### config.mk
export PLATFORM = asap7
export DESIGN_NAME = mips_control_unit
export DESIGN_NICKNAME = d
export VERILOG_FILES = /design/src/rtl/mips_control_unit.sv
export SDC_FILE = /design/constraint.sdc
export NUM_CORES = 1
export LEC_CHECK = 0
export ABC_AREA = 1
export BUFFER_PORTS_ARGS = -buffer_cell BUFx2_ASAP7_75t_R
export CAP_MARGIN = 5
export CORE_MARGIN = 1
export CORE_UTILIZATION = 49
export CORNER = TC
export CTS_CLUSTER_SIZE = 20
export DETAILED_ROUTE_END_ITERATION = 10
export GPL_ROUTABILITY_DRIVEN = 0
export PLACE_DENSITY_LB_ADDON = 0.1
export SYNTH_ARGS = -nofsm -noshare
export SYNTH_HDL_FRONTEND = slang
export SYNTH_SLANG_ARGS = --single-unit
### constraint.sdc
# times in ps, capacitances in fF
create_clock -name clk -period 270 [get_ports clk]
set_input_delay 27 -clock clk [delete_from_list [all_inputs] [get_ports clk]]
set_output_delay 27 -clock clk [all_outputs]
set_load 0.5 [all_outputs]
### src/rtl/mips_control_unit.sv
// ----------------------------------------------------------------------------
// mips_control_unit
//
// Multicycle Moore control FSM for the MIPS datapath. Decodes the current
// state (and the memory wait counter) into every mux select and write enable
// the datapath needs. Covers fetch/decode, R-type add/sub/and, addi, lw, sw,
// beq, bne, j, the $29 stack-pointer init after reset, and exception entry for
// invalid opcodes and arithmetic overflow.
//
// Parameters:
//   MEM_WAIT      cycles from address presentation to valid read data (>=1)
//
// Ports:
//   clk           system clock
//   reset         asynchronous, active-high reset
//   opcode        instruction bits [31:26]
//   funct         instruction bits [5:0]
//   zero          ALU result == 0
//   overflow      ALU signed overflow
//   pcWrite       PC load enable
//   iord          memory address select (0=PC, 1=ALUOut, 2=vector, 3=ALU)
//   excpControl   vector select (0=opcode, 1=overflow, 2=reserved)
//   memWrite      memory write strobe
//   irWrite       instruction register load
//   abWrite       A/B register load
//   srcWrite      destination select (0=rt, 1=rd, 2=$29, 3=$30, 4=$31)
//   srcData       write data select (0=ALUOut, 1=load data, 2=constant 227)
//   regWrite      register file write enable
//   aluSrcA       ALU A operand (0=PC, 1=A)
//   aluSrcB       ALU B operand (0=B, 1=4, 2=imm, 3=imm<<2)
//   aluControl    ALU op (001=add, 010=sub, 011=and, 000=idle)
//   aluOutControl ALUOut load enable
//   pcSource      PC source (0=ALU, 1=ALUOut, 2=jump, 3=MDR, 4=EPC)
//   epcControl    EPC load enable
// ----------------------------------------------------------------------------
module mips_control_unit #(
    parameter int unsigned MEM_WAIT = 1
) (
    input  logic       clk,
    input  logic       reset,
    input  logic [5:0] opcode,
    input  logic [5:0] funct,
    input  logic       zero,
    input  logic       overflow,
    output logic       pcWrite,
    output logic [1:0] iord,
    output logic [1:0] excpControl,
    output logic       memWrite,
    output logic       irWrite,
    output logic       abWrite,
    output logic [2:0] srcWrite,
    output logic [3:0] srcData,
    output logic       regWrite,
    output logic [1:0] aluSrcA,
    output logic [1:0] aluSrcB,
    output logic [2:0] aluControl,
    output logic       aluOutControl,
    output logic [2:0] pcSource,
    output logic       epcControl
);

    localparam logic [5:0] OpRType = 6'h00;
    localparam logic [5:0] OpJ     = 6'h02;
    localparam logic [5:0] OpBeq   = 6'h04;
    localparam logic [5:0] OpBne   = 6'h05;
    localparam logic [5:0] OpAddi  = 6'h08;
    localparam logic [5:0] OpLw    = 6'h23;
    localparam logic [5:0] OpSw    = 6'h2B;

    localparam logic [5:0] FnAdd = 6'h20;
    localparam logic [5:0] FnSub = 6'h22;
    localparam logic [5:0] FnAnd = 6'h24;

    localparam logic [2:0] AluIdle = 3'b000;
    localparam logic [2:0] AluAdd  = 3'b001;
    localparam logic [2:0] AluSub  = 3'b010;
    localparam logic [2:0] AluAnd  = 3'b011;

    // Counter must hold 0..MEM_WAIT (FETCH uses the full range).
    localparam int unsigned CntW = (MEM_WAIT > 1) ? $clog2(MEM_WAIT + 1) : 1;
    localparam logic [CntW-1:0] CntMax   = CntW'(MEM_WAIT);
    localparam logic [CntW-1:0] CntLast1 = CntW'(MEM_WAIT - 1);

    typedef enum logic [3:0] {
        StRst,
        StFetch,
        StDecode,
        StRExec,
        StRWb,
        StIExec,
        StIWb,
        StAddr,
        StLwMem,
        StLwWb,
        StSwMem,
        StBranch,
        StJump,
        StExcOpc,
        StExcOvf,
        StExcLoad
    } stateT;

    stateT           stateQ, stateD;
    logic [CntW-1:0] waitCntQ, waitCntD;

    always_ff @(posedge clk or posedge reset) begin
        if (reset) begin
            stateQ   <= StRst;
            waitCntQ <= '0;
        end else begin
            stateQ   <= stateD;
            waitCntQ <= waitCntD;
        end
    end

    // Counter restarts on every state change and saturates at MEM_WAIT.
    always_comb begin
        if (stateD != stateQ) begin
            waitCntD = '0;
        end else if (waitCntQ == CntMax) begin
            waitCntD = CntMax;
        end else begin
            waitCntD = waitCntQ + CntW'(1);
        end
    end

    always_comb begin
        stateD        = stateQ;
        pcWrite       = 1'b0;
        iord          = 2'd0;
        excpControl   = 2'd0;
        memWrite      = 1'b0;
        irWrite       = 1'b0;
        abWrite       = 1'b0;
        srcWrite      = 3'd0;
        srcData       = 4'd0;
        regWrite      = 1'b0;
        aluSrcA       = 2'd0;
        aluSrcB       = 2'd0;
        aluControl    = AluIdle;
        aluOutControl = 1'b0;
        pcSource      = 3'd0;
        epcControl    = 1'b0;

        // Outputs are held at zero for as long as reset is asserted, so a
        // write strobe drops without waiting for a clock edge.
        if (!reset) begin
            unique case (stateQ)
                StRst: begin
                    regWrite = 1'b1;
                    srcWrite = 3'd2;
                    srcData  = 4'd2;
                    stateD   = StFetch;
                end

                StFetch: begin
                    iord       = 2'd0;
                    aluSrcA    = 2'd0;
                    aluSrcB    = 2'd1;
                    aluControl = AluAdd;
                    if (waitCntQ == CntMax) begin
                        irWrite  = 1'b1;
                        pcWrite  = 1'b1;
                        pcSource = 3'd0;
                        stateD   = StDecode;
                    end
                end

                StDecode: begin
                    abWrite       = 1'b1;
                    aluSrcA       = 2'd0;
                    aluSrcB       = 2'd3;
                    aluControl    = AluAdd;
                    aluOutControl = 1'b1;
                    case (opcode)
                        OpRType: begin
                            if (funct == FnAdd || funct == FnSub || funct == FnAnd) begin
                                stateD = StRExec;
                            end else begin
                                stateD = StExcOpc;
                            end
                        end
                        OpAddi:      stateD = StIExec;
                        OpLw, OpSw:  stateD = StAddr;
                        OpBeq, OpBne: stateD = StBranch;
                        OpJ:         stateD = StJump;
                        default:     stateD = StExcOpc;
                    endcase
                end

                StRExec: begin
                    aluSrcA       = 2'd1;
                    aluSrcB       = 2'd0;
                    aluOutControl = 1'b1;
                    case (funct)
                        FnAdd:   aluControl = AluAdd;
                        FnSub:   aluControl = AluSub;
                        FnAnd:   aluControl = AluAnd;
                        default: aluControl = AluIdle;
                    endcase
                    // A logical AND cannot overflow; the flag is stale there.
                    if (overflow && funct != FnAnd) begin
                        stateD = StExcOvf;
                    end else begin
                        stateD = StRWb;
                    end
                end

                StRWb: begin
                    regWrite = 1'b1;
                    srcWrite = 3'd1;
                    srcData  = 4'd0;
                    stateD   = StFetch;
                end

                StIExec: begin
                    aluSrcA       = 2'd1;
                    aluSrcB       = 2'd2;
                    aluControl    = AluAdd;
                    aluOutControl = 1'b1;
                    stateD        = overflow ? StExcOvf : StIWb;
                end

                StIWb: begin
                    regWrite = 1'b1;
                    srcWrite = 3'd0;
                    srcData  = 4'd0;
                    stateD   = StFetch;
                end

                StAddr: begin
                    aluSrcA       = 2'd1;
                    aluSrcB       = 2'd2;
                    aluControl    = AluAdd;
                    aluOutControl = 1'b1;
                    stateD        = (opcode == OpLw) ? StLwMem : StSwMem;
                end

                StLwMem: begin
                    iord = 2'd1;
                    if (waitCntQ == CntLast1) begin
                        stateD = StLwWb;
                    end
                end

                StLwWb: begin
                    regWrite = 1'b1;
                    srcWrite = 3'd0;
                    srcData  = 4'd1;
                    stateD   = StFetch;
                end

                StSwMem: begin
                    iord     = 2'd1;
                    memWrite = 1'b1;
                    stateD   = StFetch;
                end

                StBranch: begin
                    aluSrcA    = 2'd1;
                    aluSrcB    = 2'd0;
                    aluControl = AluSub;
                    // opcode[0] distinguishes bne (1) from beq (0).
                    if (zero ^ opcode[0]) begin
                        pcWrite  = 1'b1;
                        pcSource = 3'd1;
                    end
                    stateD = StFetch;
                end

                StJump: begin
                    pcWrite  = 1'b1;
                    pcSource = 3'd2;
                    stateD   = StFetch;
                end

                StExcOpc, StExcOvf: begin
                    iord        = 2'd2;
                    excpControl = (stateQ == StExcOvf) ? 2'd1 : 2'd0;
                    // PC already points past the faulting instruction.
                    if (waitCntQ == '0) begin
                        aluSrcA    = 2'd0;
                        aluSrcB    = 2'd1;
                        aluControl = AluSub;
                        epcControl = 1'b1;
                    end
                    if (waitCntQ == CntLast1) begin
                        stateD = StExcLoad;
                    end
                end

                StExcLoad: begin
                    pcWrite  = 1'b1;
                    pcSource = 3'd3;
                    stateD   = StFetch;
                end

                default: stateD = StRst;
            endcase
        end
    end

endmodule

==> results of run 1 <==
[flip-flops by register name (all words and copies together), names as in the netlist]
signal / flops
stateQ: 4
waitCntQ: 1
[worst max path at each step]
| stage | startpoint | to | slack (ps) | cells after the start |
|---|---|---|---|---|
| 2_1_floorplan | stateQ[0] | waitCntQ | -12 | 7 |
| 3_3_place_gp | stateQ[1] | waitCntQ | -11 | 10 |
| 3_5_place_dp | stateQ[1] | waitCntQ | -12 | 10 |
| 4_1_cts | stateQ[3] | pcWrite | -26 | 7 |
| 5_1_grt | stateQ[2] | aluOutControl | -30 | 8 |
| 6_report | stateQ[3] | pcWrite | -24 | 7 |
[power by group]
group / internal (mW) / total, mW / switching (mW)
combinational: 0.276 / 0.553 / 0.277
sequential: 0.0363 / 0.0512 / 0.0149
clock: 0.0148 / 0.0242 / 0.00939
total: 0.327 / 0.628 / 0.302
[Yosys cell counts, types with 2 or more instances]
library cell  count  area, um2
AOI211x1          3     0.5249
NOR3x1            6     0.9623
AND2x2            9     0.7873
BUFx2            13     0.9477
DFFASRHQNx1       5      1.895
INVx2             2     0.1166
OA21x2            7     0.7144
INVx1            33      1.443
INVx3             3     0.2187
AND3x1           10     0.8748
NAND2x2           4     0.5832
NAND2x1          22      1.925
OAI21x1          10      1.166
AO21x1            6     0.5249
NAND3x1          11      1.764
OR3x1             3     0.2624
NOR2x1           30      2.624
AOI21x1          13      1.516
[cell type report]
cell class / instances / share of cell area
clock buffer: 4 / 0.009737
tap: 46 / 0.04479
timing repair buffer: 86 / 0.2644
sequential: 5 / 0.06329
tie: 12 / 0.01753
multi-input combinational: 141 / 0.5380
inverter: 38 / 0.06232
[placed cells by master (no fill, tap or decap), types with 6 or more instances in the layout]
cell	count
AOI21x1	13
INVx1	27
NAND2x1	15
AND2x2	8
BUFx2	29
TIELOx1	7
NOR2x2	7
OA21x2	7
INVx2	8
OAI21x1	10
AO21x1	6
NOR2x1	23
NAND2x2	11
NAND3x1	11
NOR3x1	6
BUFx6f	13
AND3x1	10
BUFx3	48
[per-stage QoR]
stage | instances | instance area (um2) | TNS (ps) | worst slack [ps] | util
after CTS | 325 | 28.58 | -159.8 | -25.95 | 0.7161
after global routing | 332 | 29.95 | -258.5 | -30.30 | 0.7505
after detailed placement | 306 | 26.08 | -22.59 | -11.57 | 0.6536
after floorplan | 213 | 20.97 | -12.50 | -12.50 | -
after global placement | 306 | 26.08 | -21.22 | -10.61 | 0.6536
final | 332 | 29.95 | -154.7 | -23.88 | 0.7505
[timing repair]
action | 4_1_cts | 5_1_grt
pin swaps | 14 | 16
endpoints found under the setup margin | 14 | 19
setup buffers | 16 | 7
resized for setup | 22 | 22
[per-layer routing]
layer  part of all wire  global-route usage  vias to the layer above
M4                0.092             0.02263                       31
M5                0.052             0.03375                        0
M7                    0                   0                        -
M3                 0.51              0.1839                      103
M2                 0.34              0.1663                      954
M6                    0                   0                        0
M1                    -                   -                      784
[critical path, stage by stage, from the launching register on]
cell	delay (ps)
DFFASRHQNx1	74
INVx2	19
NAND2x1	18
BUFx3	24
NOR2x2	11
OA211x2	37
OR3x1	28
BUFx2	19
[kinds of logic after synthesis]
group	share of synthesized area
AOI/OAI and AO/OA	0.2348
xor gates and xnor gates	0.01631
buffers and inverters	0.1624
DFF	0.09220
other	0.004255
and+or+nand+nor	0.4901
==> results.ini, run 1 <==
[timing]
worstMarginPinSlew_ps = 115.6
worst_slack_ps = -23.88
fmax_ghz = 3.403
fin_crit_ps = 293.9
rsz0062_at_grt = true
timing.final.crit_share = 1.088
finClkSkew_ps = 1.470
holdWs_ps = 22.75
maxSlewHeadroom = 0.6389
setup_viol = 13
drv_slew = 0
hold_viol = 0

[floorplan]
start_util = 0.5152
io_pins = 44
rows = 23
die_h_um = 8.477
coreArea_um2 = 39.91
die_area_um2 = 71.86
die_w_um = 8.477

[pwr]
leakagePower_nw = 28.99
total_power_uw = 628.2
peakVddDrop_uv = 7249
power_density_nw_per_um2 = 20980

[cts]
clock-root-buffer = BUFx2
cts_tree = built
cts.path.max_buffers = 2
holdBufCountCts = 0
insertion_delay_ps = 36
cts_buffers = 3
cts_max_level = 1
clk_pin_slew_ps = 13
clock_sinks = 5

[routing]
dr_wl_m4_um = 44
drt_iter0_markers = 38
ant_nets = 0
drt_pre_antenna_iters = 4
drc = 0
avgViaCountPerCell = 5.639
wl_per_cell_um = 1.446
vias = 1872
routed_wirelength_um = 480
dr_wl_m3_um = 247
wl_m2_um = 164

[hold_path]
hp-class = in2async

[grt]
grt_max_degree = 12
grt_overflow_total = 0
grt_pass1_vias = 1789
track_usage = 0.08396
grt_pass1_wl_um = 751

[placement]
hpwl_um = 395
io_buffers = 36

[logic_synthesis]
syn-cell-area_um2 = 20.56
syn_inst = 203
synth_cell_types = 31
ys_seq_elements = 5
async_flop_share = 1.000
ys.flop_type = DFFASRHQNx1
yosysWarningCount = 1
seq_area_frac_synth = 0.09220
syn_avg_cell_area_um2 = 0.1013

[layout]
nNetsFinal = 303
regArea_um2 = 1.895
antenna_cells = 0
area_growth_pct = 45.67
drive_gt1_frac = 0.4860
fillCellCount = 236
multi_input_area_um2 = 16.11

[critical_path]
crit_type = reg2out
cp-start-kind = flip-flop
arrival_ps = 267
worstPathMaxFanout = 3
cp-end-kind = output pin
worstPathRequired_ps = 243
reg2reg_from = stateQ[1]
reg2reg_to = waitCntQ
regToRegSetupSlack_ps = -19
worst_r2r_path_depth = 11

[run_status]
status = finished with violations
violations = negative setup slack

[job]
cap_violations = 0

Note: power is estimated with default switching activity, not from simulation.
==> run 2, diff against run 1 <==
BUFFER_PORTS_ARGS = unset   (was -buffer_cell BUFx2_ASAP7_75t_R)
CELL_PAD_IN_SITES_DETAIL_PLACEMENT = 1   (was unset)
CELL_PAD_IN_SITES_GLOBAL_PLACEMENT = 1   (was unset)
CORE_UTILIZATION = 42   (was 49)
DONT_BUFFER_PORTS = 1   (was unset)
==> run 2 against run 1 <==
The run still ends with negative setup slack unresolved. Global-route usage increased by 0.32 points. Clock power about the same. Via count decreased by 5.3%. Power decreased by 12%. Largest cell class unchanged. Critical path depth decreased by 1. Cell count decreased by 11%. Register-to-register slack improved by 2 ps. Hold slack got worse by 2.2 ps. Largest power group unchanged. Final area decreased by 13%. Worst setup slack improved by 5.9 ps.
==> results.ini, run 2 (synthesis results as in run 1) <==
[layout]
fillCellCount = 401  ; was 236
layout_common_cells = 40 x BUFx3, 30 x INVx1, 28 x NOR2x1, 20 x NAND2x1, 13 x AOI21x1  ; was 48 x BUFx3, 29 x BUFx2, 27 x INVx1, 23 x NOR2x1, 15 x NAND2x1
area_growth_pct = 26.52  ; was 45.67%
fin_area_um2 = 26.01  ; was 29.95 um2
reg_top3 = stateQ x4, waitCntQ x1  ; unchanged
nNetsFinal = 264  ; was 303
final_common_cell = BUFx3  ; unchanged
top_register = stateQ  ; unchanged
largest_reg_flops = 4  ; unchanged
drive_gt1_frac = 0.3522  ; was 0.4860
antenna_cells = 0  ; unchanged

[routing]
vias = 1773  ; was 1872
drt_iter0_markers = 6  ; was 38
dr_wl_m4_um = 39  ; was 44 um
drc = 0  ; unchanged
top_layer = M5  ; unchanged
wl_m2_um = 175  ; was 164 um
routed_wirelength_um = 540  ; was 480 um
wl_per_cell_um = 1.818  ; was 1.446 um
dr_wl_m3_um = 292  ; was 247 um
ant_nets = 0  ; unchanged
avgViaCountPerCell = 5.970  ; was 5.639
drt_pre_antenna_iters = 4  ; unchanged

[critical_path]
worstPathMaxFanout = 5  ; was 3
arrival_ps = 261  ; was 267 ps
cp-end-kind = output pin  ; unchanged
cp_cell_sequence = BUFx3 -> XOR2x2 -> BUFx6f -> INVx2 -> AND2x2 -> OR3x1  ; was INVx2 -> NAND2x1 -> BUFx3 -> NOR2x2 -> OA211x2 -> OR3x1 -> BUFx2
critical-path-slowest-cell = DFFASRHQNx1  ; unchanged
crit_type = reg2out  ; unchanged
max_stage_delay_ps = 71  ; was 74 ps
cp-start-kind = flip-flop  ; unchanged
worstPathRequired_ps = 243  ; about the same

[timing]
drv_slew = 0  ; unchanged
holdWs_ps = 20.55  ; was 22.75 ps
timing.final.crit_share = 1.067  ; was 1.088
fmax_ghz = 3.473  ; was 3.403 GHz
fin_crit_ps = 288.0  ; was 293.9 ps
setup_tns_ps = -105.6  ; was -154.7 ps
setup_viol = 10  ; was 13
worst_slack_ps = -17.97  ; was -23.88 ps
hold_viol = 0  ; unchanged
worstMarginPinSlew_ps = 120.1  ; was 115.6 ps
maxSlewHeadroom = 0.6247  ; was 0.6389
finClkSkew_ps = 1.622  ; was 1.470 ps
rsz0062_at_grt = true  ; unchanged

[grt]
grt_pass1_vias = 1878  ; was 1789
grt_max_degree = 15  ; was 12
grt_pass1_wl_um = 878  ; was 751 um
grt_overflow_total = 0  ; unchanged
track_usage = 0.08714  ; was 0.08396

[cts]
clock_sinks = 5  ; unchanged
clock-root-buffer = BUFx2  ; unchanged
holdBufCountCts = 0  ; unchanged
cts_buffers = 3  ; unchanged
cts_max_level = 1  ; unchanged
cts_tree = built  ; unchanged
cts.path.max_buffers = 2  ; unchanged
insertion_delay_ps = 36  ; about the same
clk_pin_slew_ps = 13  ; about the same

[floorplan]
die_h_um = 8.996  ; was 8.477 um
die_area_um2 = 80.93  ; was 71.86 um2
die_w_um = 8.996  ; was 8.477 um
io_pins = 44  ; unchanged
rows = 25  ; was 23
start_util = 0.4372  ; was 0.5152
coreArea_um2 = 47.02  ; was 39.91 um2

[placement]
placed_cell_area_um2 = 24.07  ; was 26.08 um2
hpwl_um = 459.7  ; was 395 um
io_buffers = 0  ; was 36
place_ws_ps = -13.85  ; was -11.57 ps

[pwr]
peakVddDrop_uv = 3764  ; was 7249 uV
total_power_uw = 555.0  ; was 628.2 uW
leakagePower_nw = 22.82  ; was 28.99 nW
power_density_nw_per_um2 = 21340  ; was 20980 nW/um2

[hold_path]
hp-class = in2reg  ; was in2async

[run_status]
violations = negative setup slack  ; unchanged
status = finished with violations  ; unchanged

[job]
cap_violations = 0  ; unchanged

## run 2: cell count changes in the layout (fill, tap and decap cells not counted), sizes merged
cell / previous run / this run
BUF: 90 / 51
## run 2: cell type report
class | instances | area [um2] | share of cell area
Clock buffer | 4 | 0.2916 | 0.01121
Inverter | 38 | 1.852 | 0.07119
Multi-Input combinational cell | 141 | 15.47 | 0.5947
Sequential cell | 5 | 1.895 | 0.07287
Tap cell | 50 | 1.458 | 0.05605
Tie cell | 12 | 0.5249 | 0.02018
Timing Repair Buffer | 47 | 4.520 | 0.1738
## run 2: final timing paths
check,startpoint,slack [ps],cells past startpoint,to
max reg2reg,stateQ[0],-17,9,waitCntQ
max in group asynchronous,reset,195,2,stateQ[1]
max,stateQ[0],-18,6,pcWrite
min in group asynchronous,reset,45,2,waitCntQ
min reg2reg,stateQ[2],112,5,stateQ[2]
min,reset,21,3,stateQ[2]
## run 2: timing repair
item	4_1_cts	5_1_grt
gates resized for setup	8	2
pin swaps	7	5
setup buffers	10	4
endpoints found under the setup margin	8	14
## run 2: metal layers
metal / up-vias / GRT usage
M3: 88 / 0.2035
M7: - / 0
M2: 945 / 0.1603
M4: 34 / 0.02256
M1: 706 / -
M5: 0 / 0.03077
M6: 0 / 0
## run 2: per-stage QoR
| stage | cells | utilization |
|---|---|---|
| 2_1_floorplan | 213 | - |
| 4_1_cts | 293 | 0.5451 |
| 6_report | 297 | 0.5532 |
| 5_1_grt | 297 | 0.5532 |
| 3_3_place_gp | 279 | 0.5119 |
| 3_5_place_dp | 279 | 0.5119 |
## run 2: critical path: cells and delay by family, from the launching register on
family / cells / cell delay, ps
buf+inv: 3 / 60
xor+xnor: 1 / 47
flops: 1 / 71
simple gates: 2 / 46
## run 2: power breakdown
| part | total [mW] | internal [mW] | switching (mW) |
|---|---|---|---|
| clock | 0.0244 | 0.0148 | 0.00959 |
| combinational | 0.485 | 0.224 | 0.261 |
| sequential | 0.0454 | 0.0362 | 0.00917 |
==> run 3, diff against run 2 <==
CORE_ASPECT_RATIO = 1.25   (was unset)
==> run 3 against run 2 <==
The run still ends with negative setup slack unresolved. Via count increased by 3.4%. Clock skew is 0.35 ps higher. Sequential power is 1% lower. Largest power group unchanged.
==> results.ini, run 3 (synthesis results as in run 1) <==
[run_status]
status = finished with violations  ; unchanged
violations = negative setup slack  ; unchanged

[critical_path]
reg2reg_from = stateQ[0]  ; unchanged
max_stage_delay_ps = 64  ; was 71 ps
regToRegSetupSlack_ps = -16  ; was -17 ps
cp-end-kind = flip-flop  ; was output pin
cp-start-kind = flip-flop  ; unchanged
crit_type = reg2reg  ; was reg2out
worstPathRequired_ps = 289  ; was 243 ps
cp_cell_sequence = BUFx6f -> XOR2x2 -> NAND2x2 -> BUFx6f -> NAND3x1 -> NOR2x1 -> NOR3x1 -> AOI21x1 -> NOR2x1 -> NOR3x1  ; was BUFx3 -> XOR2x2 -> BUFx6f -> INVx2 -> AND2x2 -> OR3x1
critical-path-slowest-cell = DFFASRHQNx1  ; unchanged
worst_r2r_path_depth = 10  ; was 9
worstPathMaxFanout = 6  ; was 5
reg2reg_to = waitCntQ  ; unchanged
arrival_ps = 305  ; was 261 ps

[timing]
finClkSkew_ps = 1.973  ; was 1.622 ps
worstMarginPinSlew_ps = 68.61  ; was 120.1 ps
setup_viol = 8  ; was 10
drv_slew = 0  ; unchanged
fmax_ghz = 3.496  ; was 3.473 GHz
timing.final.crit_share = 1.059  ; was 1.067
hold_viol = 0  ; unchanged
worst_slack_ps = -16.03  ; was -17.97 ps
holdWs_ps = 20.00  ; was 20.55 ps
maxSlewHeadroom = 0.7856  ; was 0.6247
fin_crit_ps = 286.0  ; was 288.0 ps
setup_tns_ps = -68.04  ; was -105.6 ps
rsz0062_at_grt = true  ; unchanged

[routing]
wl_m2_um = 194  ; was 175 um
wl_per_cell_um = 1.913  ; was 1.818 um
routed_wirelength_um = 595  ; was 540 um
avgViaCountPerCell = 5.894  ; was 5.970
vias = 1833  ; was 1773
dr_wl_m3_um = 341  ; was 292 um
drt_iter0_markers = 25  ; was 6
drt_pre_antenna_iters = 2  ; was 4
drc = 0  ; unchanged
dr_wl_m4_um = 30  ; was 39 um
ant_nets = 0  ; unchanged

[cts]
cts_tree = built  ; unchanged
clock_sinks = 5  ; unchanged
clk_pin_slew_ps = 13  ; about the same
holdBufCountCts = 0  ; unchanged
insertion_delay_ps = 36  ; about the same
cts_max_level = 1  ; unchanged
cts.path.max_buffers = 2  ; unchanged
cts_buffers = 3  ; unchanged
clock-root-buffer = BUFx2  ; unchanged

[floorplan]
die_h_um = 9.821  ; was 8.996 um
rows = 28  ; was 25
io_pins = 44  ; unchanged
start_util = 0.4379  ; was 0.4372
die_area_um2 = 81.09  ; was 80.93 um2
die_w_um = 8.257  ; was 8.996 um
coreArea_um2 = 46.95  ; was 47.02 um2

[hold_path]
holdPathEnd = waitCntQ  ; was stateQ[2]
holdCritStartpoint = reset  ; unchanged
hp-class = in2reg  ; unchanged
hold_depth = 4  ; was 3

[grt]
grt_max_degree = 15  ; unchanged
grt_overflow_total = 0  ; unchanged
track_usage = 0.08510  ; was 0.08714
grt_pass1_vias = 1825  ; was 1878
grt_pass1_wl_um = 874  ; was 878 um

[layout]
antenna_cells = 0  ; unchanged
drive_gt1_frac = 0.4000  ; was 0.3522
multi_input_area_um2 = 15.94  ; was 15.47 um2
nNetsFinal = 272  ; was 264
layout_common_cells = 41 x BUFx3, 29 x INVx1, 26 x NOR2x1, 16 x NAND2x1  ; was 40 x BUFx3, 30 x INVx1, 28 x NOR2x1, 20 x NAND2x1, 13 x AOI21x1
fillCellCount = 424  ; was 401
reg_top3 = stateQ x4, waitCntQ x1  ; unchanged
final_util = 0.5922  ; was 0.5532
fin_area_um2 = 27.80  ; was 26.01 um2
largest_reg_flops = 4  ; unchanged
top_register = stateQ  ; unchanged
area_growth_pct = 35.25  ; was 26.52%
fin_cells = 311  ; was 297
final_common_cell = BUFx3  ; unchanged
regArea_um2 = 1.895  ; unchanged

[placement]
io_buffers = 0  ; unchanged
placed_cell_area_um2 = 24.30  ; was 24.07 um2
place_ws_ps = -16.48  ; was -13.85 ps
place_inst = 285  ; was 279
hpwl_um = 449.4  ; was 459.7 um

[pwr]
power_density_nw_per_um2 = 22380  ; was 21340 nW/um2
peakVddDrop_uv = 3353  ; was 3764 uV
total_power_uw = 622.3  ; was 555.0 uW
leakagePower_nw = 25.39  ; was 22.82 nW

[job]
cap_violations = 0  ; unchanged

[run 3: changes by cell type in the layout (fill, tap and decap cells not counted), moves of 3 or more]
cell and change:
BUFx6f +6, NAND2x2 +4, INVx3 -3, NAND2x1 -4
[run 3: what timing repair did]
item	in CTS	in global routing
endpoints found under the setup margin	13	15
hold endpoints to repair	0	0
pin swaps	10	9
resized for setup	9	19
setup buffers	12	10
[run 3: power by group]
group	internal [mW]	leakage [nW]	switching (mW)	total, mW
combinational	0.263	24.3	0.290	0.553
clock	0.0148	0.273	0.00921	0.0240
sequential	0.0362	0.854	0.00861	0.0448
[run 3: critical path, delay by kind of cell, from the launching register on]
kind	cells	cell delay [ps]
AND/OR/NAND/NOR	6	98
flip-flops	1	64
buffers and inverters	2	47
XOR/XNOR	1	41
AO/OA/AOI/OAI	1	16
[run 3: how the worst max path moves through the flow]
stage                         start       end  slack (ps)  cells past startpoint
after floorplan           stateQ[0]  waitCntQ         -12                      7
after global placement    stateQ[0]  waitCntQ         -11                      7
after detailed placement  stateQ[0]  waitCntQ         -16                      8
after CTS                 stateQ[0]   pcWrite         -15                      6
after global routing      stateQ[0]  waitCntQ         -23                     10
final                     stateQ[0]  waitCntQ         -16                     10
[run 3: area by class of cell]
type / instances / area share
multi-input combinational: 141 / 0.5731
timing repair buffer: 55 / 0.2014
inverter: 38 / 0.06922
sequential: 5 / 0.06817
tap: 56 / 0.05873
tie: 12 / 0.01888
clock buffer: 4 / 0.01049
[run 3: metal layers]
metal | vias up | track usage | share of wire
M5 | 0 | 0.02728 | 0.045
M3 | 83 | 0.2043 | 0.57
M6 | 0 | 0 | 0
M7 | - | 0 | 0
M1 | 722 | - | -
M4 | 28 | 0.01749 | 0.050
M2 | 1000 | 0.1559 | 0.33
